$ cat config.mk
export PLATFORM = asap7
export DESIGN_NAME = alarm_ring_ctrl
export DESIGN_NICKNAME = d
export VERILOG_FILES = /design/src/rtl/alarm_ring_ctrl.sv
export SDC_FILE = /design/constraint.sdc
export NUM_CORES = 1
export LEC_CHECK = 0
export BUFFER_PORTS_ARGS = -buffer_cell BUFx4_ASAP7_75t_R
export CORE_MARGIN = 0.5
export CORE_UTILIZATION = 55
export CORNER = TC
export DETAILED_ROUTE_END_ITERATION = 7
export GPL_TIMING_DRIVEN = 0
export PLACE_DENSITY_LB_ADDON = 0.3
export REMOVE_ABC_BUFFERS = 1
export SLEW_MARGIN = 10
export SYNTH_ARGS = -nofsm -noshare
export SYNTH_HDL_FRONTEND = slang
export SYNTH_SLANG_ARGS = --single-unit
$ cat constraint.sdc
# times in ps, capacitances in fF
create_clock -name clk_1hz -period 760 [get_ports clk_1hz]
set_input_delay 152 -clock clk_1hz [delete_from_list [all_inputs] [get_ports clk_1hz]]
set_output_delay 152 -clock clk_1hz [all_outputs]
set_load 3 [all_outputs]
$ cat src/rtl/alarm_ring_ctrl.sv
// Alarm ring controller on the 1 Hz timekeeping clock: trigger detection, ring/snooze FSM,
// auto-timeout and missed-alarm LED. Optional hourly chime via `ALARM_HOURLY_CHIME_EN.
module alarm_ring_ctrl #(
  parameter int RING_SECS   = 60,
  parameter int SNOOZE_SECS = 300,
  parameter int MAX_SNOOZE  = 3
) (
  input  logic        clk_1hz,
  input  logic        rst,
  input  logic [20:0] count,
  input  logic [20:0] count_alarm,
  input  logic        alarm_en,
  input  logic        alarm_arm,
  input  logic        stop_btn,
  input  logic        snooze_btn,
  output logic        buzzer,
  output logic        ringing,
  output logic        snoozing,
  output logic        missed_led,
  output logic [3:0]  snooze_left
);

  localparam logic [20:0] DAY_SECS    = 21'd86400;
  localparam logic [15:0] RING_LAST   = 16'(RING_SECS - 1);
  localparam logic [15:0] SNOOZE_LAST = 16'(SNOOZE_SECS - 1);
  localparam logic [3:0]  SNOOZE_MAX  = 4'(MAX_SNOOZE);

  typedef enum logic [1:0] {
    ST_IDLE    = 2'd0,
    ST_RINGING = 2'd1,
    ST_SNOOZE  = 2'd2
  } state_e;

  state_e      state_q, state_d;
  logic [15:0] timer_q, timer_d;
  logic        buzzer_q, buzzer_d;
  logic        missed_q, missed_d;
  logic [3:0]  snooze_left_q, snooze_left_d;
  logic        match_seen_q, match_seen_d;

  logic [20:0] count_n;
  logic [20:0] alarm_n;
  logic        match;
  logic        trigger;
  logic        chime;

  // 86400 is the end-of-day alias of midnight.
  assign count_n = (count == DAY_SECS) ? 21'd0 : count;
  assign alarm_n = (count_alarm == DAY_SECS) ? 21'd0 : count_alarm;
  assign match   = (count_n == alarm_n);
  assign trigger = match & ~match_seen_q & alarm_arm & ~alarm_en;

`ifdef ALARM_HOURLY_CHIME_EN
  logic [20:0] prev_count_q;

  always_ff @(posedge clk_1hz) begin
    if (rst) prev_count_q <= 21'd0;
    else     prev_count_q <= count;
  end

  // A held count on the hour chimes only once.
  assign chime = ((count_n % 21'd3600) == 21'd0) && (count != prev_count_q);
`else
  assign chime = 1'b0;
`endif

  always_comb begin
    state_d       = state_q;
    timer_d       = timer_q;
    buzzer_d      = 1'b0;
    missed_d      = missed_q;
    snooze_left_d = snooze_left_q;
    match_seen_d  = match;

    case (state_q)
      ST_IDLE: begin
        if (trigger) begin
          state_d       = ST_RINGING;
          timer_d       = 16'd0;
          buzzer_d      = 1'b1;
          snooze_left_d = SNOOZE_MAX;
        end else if (chime && alarm_arm && !alarm_en) begin
          buzzer_d = 1'b1;
        end
      end

      ST_RINGING: begin
        timer_d = timer_q + 16'd1;
        if (stop_btn || !alarm_arm) begin
          state_d = ST_IDLE;
          timer_d = 16'd0;
        end else if (snooze_btn && (snooze_left_q != 4'd0)) begin
          state_d       = ST_SNOOZE;
          timer_d       = 16'd0;
          snooze_left_d = snooze_left_q - 4'd1;
        end else if (timer_q == RING_LAST) begin
          state_d  = ST_IDLE;
          timer_d  = 16'd0;
          missed_d = 1'b1;
        end else begin
          buzzer_d = ~buzzer_q;
        end
      end

      ST_SNOOZE: begin
        timer_d = timer_q + 16'd1;
        if (stop_btn || !alarm_arm) begin
          state_d = ST_IDLE;
          timer_d = 16'd0;
        end else if (timer_q == SNOOZE_LAST) begin
          state_d  = ST_RINGING;
          timer_d  = 16'd0;
          buzzer_d = 1'b1;
        end
      end

      default: begin
        state_d = ST_IDLE;
        timer_d = 16'd0;
      end
    endcase

    // An answered or cancelled event is no longer "missed".
    if (stop_btn || ((state_q != ST_IDLE) && !alarm_arm)) missed_d = 1'b0;
  end

  always_ff @(posedge clk_1hz) begin
    if (rst) begin
      state_q       <= ST_IDLE;
      timer_q       <= 16'd0;
      buzzer_q      <= 1'b0;
      missed_q      <= 1'b0;
      snooze_left_q <= SNOOZE_MAX;
      match_seen_q  <= 1'b0;
    end else begin
      state_q       <= state_d;
      timer_q       <= timer_d;
      buzzer_q      <= buzzer_d;
      missed_q      <= missed_d;
      snooze_left_q <= snooze_left_d;
      match_seen_q  <= match_seen_d;
    end
  end

  assign buzzer      = buzzer_q;
  assign ringing     = (state_q == ST_RINGING);
  assign snoozing    = (state_q == ST_SNOOZE);
  assign missed_led  = missed_q;
  assign snooze_left = snooze_left_q;

endmodule

==> impl.org, run 1 <==
** Pwr
- Per report_power, the clock group accounts for between 20% and 30% of the total.
- Worst ir drop on vdd :: 768 uV
- LEAKAGE :: ~0.031 uW
- Internal power :: between 50 and 60 uW
- The analysis attributes to net switching a power of 19.9 uW.
- Net switching is between 20% and 30% of the power.
- Per report_power, the sequential group accounts for between 50% and 60% of the total.
- Share of power burned in combinational logic :: roughly 23%
- Power density normalized to cell area :: 2140 nW/um2

** Critical path
- Path type of the worst setup path :: input port to register
- Startpoint of the worst-slack reg-to-reg timing path :: timer_q[0]$_SDFFE_PP0P_
- The worst setup path is captured at a register.
- Crit path launch type :: input port
- Largest fanout on the critical path :: 5
- For the worst setup path, the data required time is approximately 800 ps.
- In this run the worst setup path begins at count[20].
- Critical path arrival :: 500 ps

** Synthesis
- The synthesized design spends more area on one cell type than any other, namely DFFHQNx1.
- Summing the sequential cell areas from Yosys gives between 20% and 30% of the chip area.
- Top cell types by occurrence after synthesis :: 42 x INVx1, 25 x DFFHQNx1, 18 x AO21x1, 17 x OR4x1, 17 x XOR2x2
- Largest cells by area after synthesis :: DFFHQNx1 26%, XOR2x2 9.9%, INVx1 6.6%, OR4x1 6.3%, AO21x1 5.7%
- Main synth FF type :: DFFHQNx1
- Area share of the leading cell type in the synthesized netlist :: 26.4%
- The cell count after synthesis came out at approximately 240.
- Counting flops and latches in the post-synthesis netlist gives 25.
- Count of distinct cell types in the synthesized netlist :: 30
- For this run, the number of Yosys warnings is 1.
- Share of synthesized registers carrying an async set or reset :: 0%
- Syn Std Cell Area :: roughly 28 um2
- Top-count cell post-synth :: INVx1
- Post-synthesis average cell area :: approximately 0.12 um2

** Floorplanning
- Width of the chip :: ~8.1 um
- The die covers between 60 and 70 um2.
- Boundary pin count :: between 50 and 60
- Row generation in the floorplan step produced 26 rows.
- Core Footprint :: between 40 and 50 um2
- Once the floorplan was initialized, standard cells occupied between 50% and 60% of the core.
- The die is about 8.1 um tall.

** Clock network
- Clock buffer depth :: 2
- Clock-pin slew was measured on the worst setup and hold paths at around 52 ps.
- Gates resized, CTS repair :: 0
- TritonCTS sink count :: 25
- TritonCTS clock tree :: done
- Buffers added to address setup during post-CTS repair amount to 0.
- The later pin in the worst-skew pair is clocked with a latency of around 54 ps.
- In this run, CTS created clock tree buffers numbering 3.
- H-tree depth reported by CTS :: 1
- In this run the clock root is driven by a BUFx2.
- Hold repair after CTS inserted 0 buffers.

** STA
- Final worst path period need :: 458 ps
- Final hold analysis gives a worst-case slack of approximately 57 ps.
- The max-slew violation count came to 0.
- Setup violations remaining at the end of the flow were counted as 0.
- Summed over all failing endpoints, the final setup total negative slack is 0 ps.
- Worst rel slew slack :: just over 70%
- Fmax :: roughly 2200 MHz
- Hold Violations, Final :: 0
- Across the routed clock network, the largest skew measured is roughly 6.4 ps.
- RSZ-0062 raised after global routing :: no
- Final worst-path cycle share :: between 60 and 70%
- Final Worst Setup Slack :: about 300 ps
- Pin slew with the least headroom to its limit :: roughly 88 ps

** Finish
- Number of diodes added for antenna fixing :: 0
- Fraction of layout instances using a drive strength above 1 :: 35.4%
- The finished layout holds approximately 340 standard cells, fillers aside.
- # nets final :: 340
- Area growth syn-to-layout :: 25.6%

** Outcome
- The flow ran to the end, and the final reports show no timing, DRC or antenna violations.

** Hold path
- Tightest Hold Check Type :: register to register
- The worst hold path begins at timer_q[1]$_SDFFE_PP0P_.

** Detailed routing
- First-iteration detailed-routing DRC count :: 33
- For this block, the via count after detailed routing is between 2k and 2.5k.
- Per-cell via count in the routed design :: around 6.7
- Dividing the detail-routed wire length by the instance count gives around 1.6 um.
- The count of nets left with antenna violations once routing finished came out at 0.
- After detailed routing, the number of remaining DRC violations is 0.
- Aggregate routed wire length :: approximately 530 um
- The first TritonRoute pass finished after 3 iterations.

** Placement
- Counting tap cells, the placed design contains a total of between 300 and 400 instances.
- Placer Congestion :: approximately 0.53
- Once detailed placement completed, the half-perimeter wirelength came to 432 um.
- OpenSTA, run right after detailed placement, puts the worst setup slack at between 200 and 250 ps.
- The count of buffers added on input and output ports is 55.

** GRT
- Largest net degree at the start of global routing :: 21
- The via count of the first global-routing pass came to between 2k and 2.5k.
- For this run the aggregate overflow at the end of global routing stands at 0.
- Global routing consumed, over all layers together, 10.1% of the routing resources.
- The first global-routing pass estimated around 870 um of wire.

** Flow run
- Number of maximum-capacitance constraint violations :: 0
[state kept, by name (all words and copies together), names as in the netlist]
| name | flops |
|---|---|
| buzzer | 1 |
| match_seen_q | 1 |
| missed_led | 1 |
| snooze_left | 4 |
| state_q | 2 |
| timer_q | 16 |
[final timing paths]
check,depth (start not counted),slack (ps),end
setup / recovery,10,302,snooze_left[2]$_SDFFE_PP0P_
hold / removal,1,57,timer_q[1]$_SDFFE_PP0P_
setup reg to reg,9,349,timer_q[15]$_SDFFE_PP0P_
hold reg to reg,1,57,timer_q[1]$_SDFFE_PP0P_
[cell usage in the layout (no fill, tap or decap), drive strengths merged, types with 3 or more instances in the layout]
master and n:
AND2 9, AND3 7, AND4 8, AO21 20
AO22 3, AO221 4, AOI21 9, AOI211 3
BUF 58, DFFHQN 25, INV 43, NAND2 10
NOR2 6, OA21 10, OAI21 7, OAI22 3
OR2 4, OR3 16, OR4 17, XOR2 17
[logic make-up (layout without fill, tap and decap cells)]
logic type / after synthesis / in the layout / share of synthesized area (%)
AO/OA/AOI/OAI: 63 / 63 / 26.0
XOR/XNOR: 17 / 17 / 9.87
buffers and inverters: 47 / 101 / 8.02
flip-flops: 25 / 25 / 26.4
AND/OR/NAND/NOR: 85 / 85 / 29.7
[per-stage QoR]
step | util, % | area [um2] | power (uW)
floorplan | - | 27.3 | 47.9
global placement | 69.8 | 34.4 | 56.9
detailed placement | 69.8 | 34.4 | 57.0
CTS | 70.4 | 34.7 | 74.2
global route | 70.4 | 34.7 | 76.0
finish | 70.4 | 34.7 | 74.3
[area by class of cell]
type | count | area (um2)
Timing Repair Buffer | 55 | 5.61
Tap cell | 52 | 1.52
Inverter | 42 | 1.84
Clock buffer | 3 | 0.219
Multi-Input combinational cell | 165 | 18.1
Fill cell | 273 | 14.6
Clock inverter | 1 | 0.117
Sequential cell | 25 | 7.29
[metal layers]
metal,track usage (%),wire length [um],up-vias
M1,-,-,946
M2,22.7,209,1179
M3,20.2,253,131
M4,2.02,41,37
M5,4.04,29,0
M6,0,0,0
M7,0,0,-
[power by group through the flow]
stage	clock network (uW)	registers (uW)	logic (uW)
after floorplan	0	40.3	7.56
after global placement	0	40.3	16.6
after detailed placement	0	40.3	16.7
after CTS	19.0	38.5	16.7
after global routing	20.1	38.5	17.3
final	19.0	38.5	16.7
[critical path, stage by stage]
cell and delay [ps]:
BUFx4 23, OR4x1 38, OR4x1 43, OR3x1 43
OA21x2 31, XOR2x2 35, AND5x1 44, AO21x1 38
AND3x1 29, OA21x2 22
Note: power is estimated with default switching activity, not from simulation.
==> run 2, diff against run 1 <==
CORE_UTILIZATION = 49   (was 55)
clock period = 370 ps   (was 760 ps; I/O delays follow)
==> run 2 against run 1 <==
Die area up 11%. Cell count up 4.4%. First-iteration DRC count down 21%. Cell area up 4.7%. Hold slack worse by 10 ps. Clock power up 140%. Register-to-register slack worse by 340 ps. Critical path type unchanged. Critical endpoint unchanged. Largest power group unchanged.
==> impl.org, run 2 (synthesis gave the netlist of run 1 again) <==
** Critical path
- Traced cell by cell, the critical path runs through BUFx4 -> OR4x1 -> OR4x1 -> OR3x1 -> OA21x2 -> XOR2x2 -> AND5x2 -> AO21x2 -> AND3x1 -> OA21x2.
- Stage delay of the slowest cell on the critical path :: about 44 ps
- For the worst setup path, the data required time is about 410 ps.
- STA classifies the critical path startpoint as an input port.
- At the worst endpoint, the arrival time is 408 ps.
- Master of the slowest instance on the critical path :: OR3x1
- STA classifies the critical path endpoint as a register.
- Path type of the worst setup path :: input port to register
- Largest fanout on the critical path :: 5

** Detailed routing
- The first routing iteration left 26 violations.
- The final route contains about 2.4k vias.
- DR pass1 iterations :: 2
- Aggregate routed wire length :: 561 um
- Count of nets left with antenna violations after detail routing :: 0
- Average detailed-routed wire length per instance :: around 1.6 um
- Per-cell via count in the routed design :: about 6.6
- Final routed DRC violation total :: 0

** Clock network
- Total CTS buffers :: 3
- Clock buffer depth :: 2
- Clock transition at path regs :: roughly 45 ps
- Number of hold buffers added after cts :: 0
- Clock tree synthesis selected as its root buffer the cell BUFx2.
- H-tree depth reported by CTS :: 1
- TritonCTS built the clock tree.
- For the worst-skew pair, the clock arrives at the later sink with an insertion delay of slightly above 50 ps.
- TritonCTS sink count :: 25

** Finish
- The library cell used most frequently in the layout, excluding fill and tap cells, is BUFx4.
- Of the cells placed in the final design, the portion with a size suffix greater than 1 is 39.1%.
- Counting the fill cells in the layout gives roughly 300.
- Combined area of the multi-input logic cells :: 18.4 um2
- # nets final :: between 300 and 400
- Final Non-Filler Cells :: around 360
- In the final layout, flip-flops and latches occupy 7.29 um2.
- Ranked by flip-flop count, first place goes to timer_q.
- Area growth syn-to-layout :: 31.6%
- The number of antenna diodes in the final layout is 0.
- Leading cell types in the layout, fill and taps excluded :: 55 x BUFx4, 42 x INVx1, 25 x DFFHQNx1
- Number of flip-flops in the largest register :: 16

** GRT
- Global routing used 21.8% of the available M2 tracks.
- Via count of the first global-routing pass :: around 2.2k
- In the global route stage, M4 resource usage came out at under 10%.
- Largest net degree at the start of global routing :: 21
- GRT Resource Usage Total :: approximately a tenth
- Global-route wire length before repair :: ~910 um
- After global routing, the most crowded layer is M2.
- In the global route stage, M3 resource usage came out at about a fifth.
- Summed over all layers, the global routing overflow is 0.

** Hold path
- Tightest Hold Check Type :: input port to register

** Floorplanning
- The die is roughly 8.5 um wide.
- Core Footprint :: 54.3 um2
- The die is ~8.5 um tall.
- Effective utilization at floorplan :: 50.9%
- Number of placement rows :: 27
- The die covers 72.4 um2.
- Boundary pin count :: between 50 and 60

** Pwr
- The clock network is responsible for between 20% and 30% of the overall power.
- VDD sags by at most approximately 1200 uV.
- For this design the total switching power over the nets is 37.5 uW.
- Internal power :: 121 uW
- Dividing total power by cell area gives a power density of between 4000 and 5000 nW/um2.
- Sequential group share of total power :: 49.8%
- Share of power burned in combinational logic :: a little over a fifth
- Net switching fraction of the power :: between 20% and 30%
- LEAKAGE :: 0.0347 uW

** STA
- Tightest hold margin :: between 40 and 50 ps
- Setup violations remaining at the end of the flow were counted as 0.
- Pin slew with the least headroom to its limit :: between 60 and 70 ps
- Of the available clock period, the critical path in the final layout requires approximately 100%.
- The final number of hold-violating endpoints is 0.
- Fmax :: between 2000 and 3000 MHz
- Worst clock skew :: approximately 5.6 ps
- The clock period could shrink to between 300 and 400 ps.
- The max-slew violation count was 0.
- Setup repair after global routing could not meet its margin everywhere.
- In this run the tightest slew margin relative to its limit is between 70% and 80%.

** Placement
- The congestion estimate from routability-driven global placement came to around 0.55.
- Post-DP HPWL :: 442 um
- Port Buffers :: 55
- DP Cell Count :: 341

** Outcome
- The flow ran to the end, and the final reports show no timing, DRC or antenna violations.

** Flow run
- Max-cap violations in this run came to 0.
==> run 2: timing repair <==
item | 4_1_cts | 5_1_grt
pin swaps | 4 | 12
setup endpoints to repair | 18 | 11
resized for setup | 1 | 2
setup buffers | 7 | 7
==> run 2: routing by layer <==
| metal | wire, um | share of wire, % | vias up |
|---|---|---|---|
| M1 | - | - | 972 |
| M2 | 211 | 38 | 1242 |
| M3 | 282 | 50 | 139 |
| M4 | 53 | 9.4 | 18 |
| M5 | 13 | 2.3 | 0 |
| M6 | 0 | 0 | 0 |
| M7 | 0 | 0 | - |
==> run 2: final timing paths <==
kind / from / cells after the start / slack (ps) / endpoint
setup reg to reg: timer_q[3]$_SDFFE_PP0P_ / 9 / 6 / timer_q[15]$_SDFFE_PP0P_
hold / removal: stop_btn / 3 / 47 / missed_led$_SDFFE_PP0P_
setup / recovery: count[20] / 10 / 3 / snooze_left[2]$_SDFFE_PP0P_
hold reg to reg: timer_q[7]$_SDFFE_PP0P_ / 1 / 62 / timer_q[7]$_SDFFE_PP0P_
==> run 2: layout make-up <==
| class | count | area share, % |
|---|---|---|
| Multi-Input combinational cell | 165 | 50.5 |
| Sequential cell | 25 | 20.0 |
| Timing Repair Buffer | 68 | 18.9 |
| Inverter | 42 | 5.05 |
| Tap cell | 54 | 4.33 |
| Clock buffer | 4 | 1.16 |
==> run 2: critical path, delay by kind of cell <==
family | cells | cell delay [ps]
simple gates | 5 | 192
compound gates | 3 | 82
xor+xnor | 1 | 36
buf+inv | 1 | 23
==> run 2: through the flow <==
| step | utilization [%] | setup TNS, ps | area [um2] | total power [uW] | setup slack, ps |
|---|---|---|---|---|---|
| 2_1_floorplan | - | -264 | 27.3 | 98.3 | -28.6 |
| 3_3_place_gp | 63.4 | -1268 | 34.4 | 117 | -70.3 |
| 3_5_place_dp | 63.4 | -1314 | 34.4 | 117 | -71.7 |
| 4_1_cts | 65.5 | -10.9 | 35.6 | 158 | -10.9 |
| 5_1_grt | 66.9 | -1.52 | 36.4 | 163 | -1.52 |
| 6_report | 66.9 | 0 | 36.4 | 159 | 2.83 |
==> run 2: power by group through the flow <==
stage          clock network [uW]  logic, uW  registers [uW]
5_1_grt                      47.6       36.2            79.1
3_5_place_dp                    0       34.3            82.8
3_3_place_gp                    0       34.0            82.8
6_report                     44.8       34.9            79.1
4_1_cts                      44.9       34.4            79.1
2_1_floorplan                   0       15.5            82.8
==> run 3, diff against run 2 <==
CORE_UTILIZATION = 54   (was 49)
clock period = 421 ps   (was 370 ps; I/O delays follow)
==> run 3 against run 2 <==
First-iteration DRC count increased by 77%. Sequential share of layout area up 0.76 points. Cell area shrank 3.6%. Count of clock-buffer cells in the layout did not move. Global-route usage is 0.18 points lower. Cell count decreased by 4.2%. Non-clock buffer count shrank 13. Clock power up 20%. Critical path type is now register to register.
==> impl.org, run 3 (synthesis gave the netlist of run 1 again) <==
** STA
- Measured against its own limit, the worst slew margin works out to between 70% and 80%.
- Pin slew with the least headroom to its limit :: 85.3 ps
- Worst clock skew :: roughly 6.3 ps
- Number of endpoints failing setup at the final stage :: 0
- RSZ-0062 raised after global routing :: no
- Based on the critical path, the design can be clocked at up to approximately 2500 MHz.
- The max-slew violation count came to 0.
- Tightest hold margin :: 55.2 ps
- Hold Violations, Final :: 0
- In the final timing run, aggregate negative setup slack is 0 ps.
- The final critical path takes up 96.9% of the cycle.
- Counting I/O delays and the setup requirement, the final critical path takes around 410 ps.

** Clock network
- TritonCTS sink count :: 25
- Worst skew pair latency :: around 53 ps
- Number of hold buffers added after cts :: 0
- TritonCTS clock tree :: done
- After clock tree synthesis, the clock-pin slew on the worst setup and hold paths is between 40 and 50 ps.
- CTS placed an instance of BUFx2 at the clock tree root.
- Total CTS buffers :: 3
- H-tree depth reported by CTS :: 1
- Gates resized, CTS repair :: 0
- Post-CTS repair timing setup buffer count :: 0
- Clock buffer depth :: 2

** GRT
- For this run, the total global-route usage over all layers was measured as between 9 and 10%.
- Global routing consumed, on the M4 layer, 2.61% of the routing resources.
- The first global-routing pass estimated roughly 900 um of wire.
- Entering global routing, the biggest net connects 21 pins.
- M3 demand-to-capacity share in global routing :: around a fifth
- Highest-utilization routing layer at the global route stage :: M2
- M2 track demand over resource :: about 22%
- Residual overflow from global routing :: 0
- The via count of the first global-routing pass came to ~2.3k.

** Finish
- In the layout the commonest cells are 55 x BUFx4, 42 x INVx1, 25 x DFFHQNx1, 18 x AO21x1.
- Counting the fill cells in the layout gives approximately 290.
- Number of flip-flops in the largest register :: 16
- Cells with a size suffix above 1 make up 35.4% of the layout.
- Area growth syn-to-layout :: 26.8%
- Largest register by flop count :: timer_q
- Number of diodes added for antenna fixing :: 0
- # nets final :: 340
- The library cell used most frequently in the layout, excluding fill and tap cells, is BUFx4.

** Detailed routing
- In the routed layout, each cell is associated on average with a via count of approximately 6.7.
- The routed design has roughly 520 um of wire.
- The first routing iteration left 46 violations.
- Average detailed-routed wire length per instance :: between 1.5 and 2 um
- DR pass1 iterations :: 4
- After detailed routing, the number of remaining DRC violations is 0.
- The count of nets left with antenna violations once routing finished came out at 0.
- The final route contains approximately 2.3k vias.

** Floorplanning
- In this run the standard cell core region covers around 50 um2.
- For this design the top-level I/O count stands at 56.
- In this run the core area contains 26 standard-cell rows.
- Die area :: 66.5 um2
- Once the floorplan was initialized, standard cells occupied around 56% of the core.
- Measured along the y axis, the die boundary spans between 8 and 9 um.
- The die is approximately 8 um wide.

** Pwr
- IR analysis of the VDD net gives a maximum drop of 2440 uV.
- Power density normalized to cell area :: around 4400 nW/um2
- Sum of internal, switching and leakage power :: about 150 uW
- LEAKAGE :: 0.0319 uW

** Critical path
- Walking the worst path, the cells encountered are OR4x1 -> OR4x1 -> OR3x1 -> OR3x1 -> OR3x1 -> OR2x2 -> NOR2x1 -> AND3x1 -> AO21x2.
- The worst setup path is launched from a register.
- Worst path bufs/invs :: 0
- Family of cells with the greatest summed delay on the critical path :: simple AND/OR/NAND/NOR gates
- Critical path arrival :: between 400 and 500 ps
- The slowest stage of the critical path is the DFFHQNx1 cell.
- The worst setup path is of the register to register kind.
- Required time worst endpoint :: approximately 470 ps
- Critical Path End Type :: register
- Stage delay of the slowest cell on the critical path :: between 70 and 80 ps
- Largest fanout on the critical path :: 5
- Most repeated library cell on the critical path :: OR3x1

** Outcome
- The flow ran to the end, and the final reports show no timing, DRC or antenna violations.

** Hold path
- Tightest Hold Check Type :: input port to register

** Placement
- Placer Congestion :: ~0.54
- Input and output buffers added on the ports amount to 55.
- Once detailed placement completed, the half-perimeter wirelength came to between 400 and 500 um.

** Flow run
- Max-cap violations in this run came to 0.
==> run 3: cell count changes in the layout (fill, tap and decap cells not counted), sizes merged <==
cell / change
BUF: -13
==> run 3: metrics by stage <==
stage          utilization [%]  cells  cell area (um2)  setup WS [ps]
2_1_floorplan                -    232             27.3           12.2
3_3_place_gp              69.2    339             34.4          -29.3
3_5_place_dp              69.2    339             34.4          -28.0
4_1_cts                   70.6    343             35.0           13.6
5_1_grt                   70.6    343             35.0           1.37
6_report                  70.6    343             35.0           12.9
==> run 3: cell type report <==
cell class | count | area, um2 | share of cell area, %
clock buffers | 4 | 0.656 | 1.87
inverters | 42 | 1.84 | 5.24
multi-input cells | 165 | 18.1 | 51.7
flip-flops and latches | 25 | 7.29 | 20.8
well taps | 52 | 1.52 | 4.33
repair buffers | 55 | 5.61 | 16.0
==> run 3: routing by layer <==
metal / up-vias / wire length [um]
M3: 129 / 254
M1: 946 / -
M6: 0 / 0
M5: 0 / 33
M4: 47 / 37
M7: - / 0
M2: 1160 / 191
==> run 3: power breakdown <==
group	switching (uW)	internal, uW	total [uW]
registers	0.0000102	69.5	69.5
clock network	23.0	30.9	53.9
logic	10.5	19.4	29.9
total	33.6	120	153
==> run 3: worst paths after layout <==
| check | start | end | slack, ps | cells past startpoint |
|---|---|---|---|---|
| setup reg to reg | timer_q[0]$_SDFFE_PP0P_ | timer_q[15]$_SDFFE_PP0P_ | 13 | 9 |
| hold reg to reg | timer_q[3]$_SDFFE_PP0P_ | timer_q[3]$_SDFFE_PP0P_ | 57 | 1 |
| setup / recovery | timer_q[0]$_SDFFE_PP0P_ | timer_q[15]$_SDFFE_PP0P_ | 13 | 9 |
| hold / removal | stop_btn | missed_led$_SDFFE_PP0P_ | 55 | 3 |
==> run 3: worst min-delay path, stage by stage <==
cell and delay [ps]:
BUFx4 20, INVx1 8, AND4x1 15
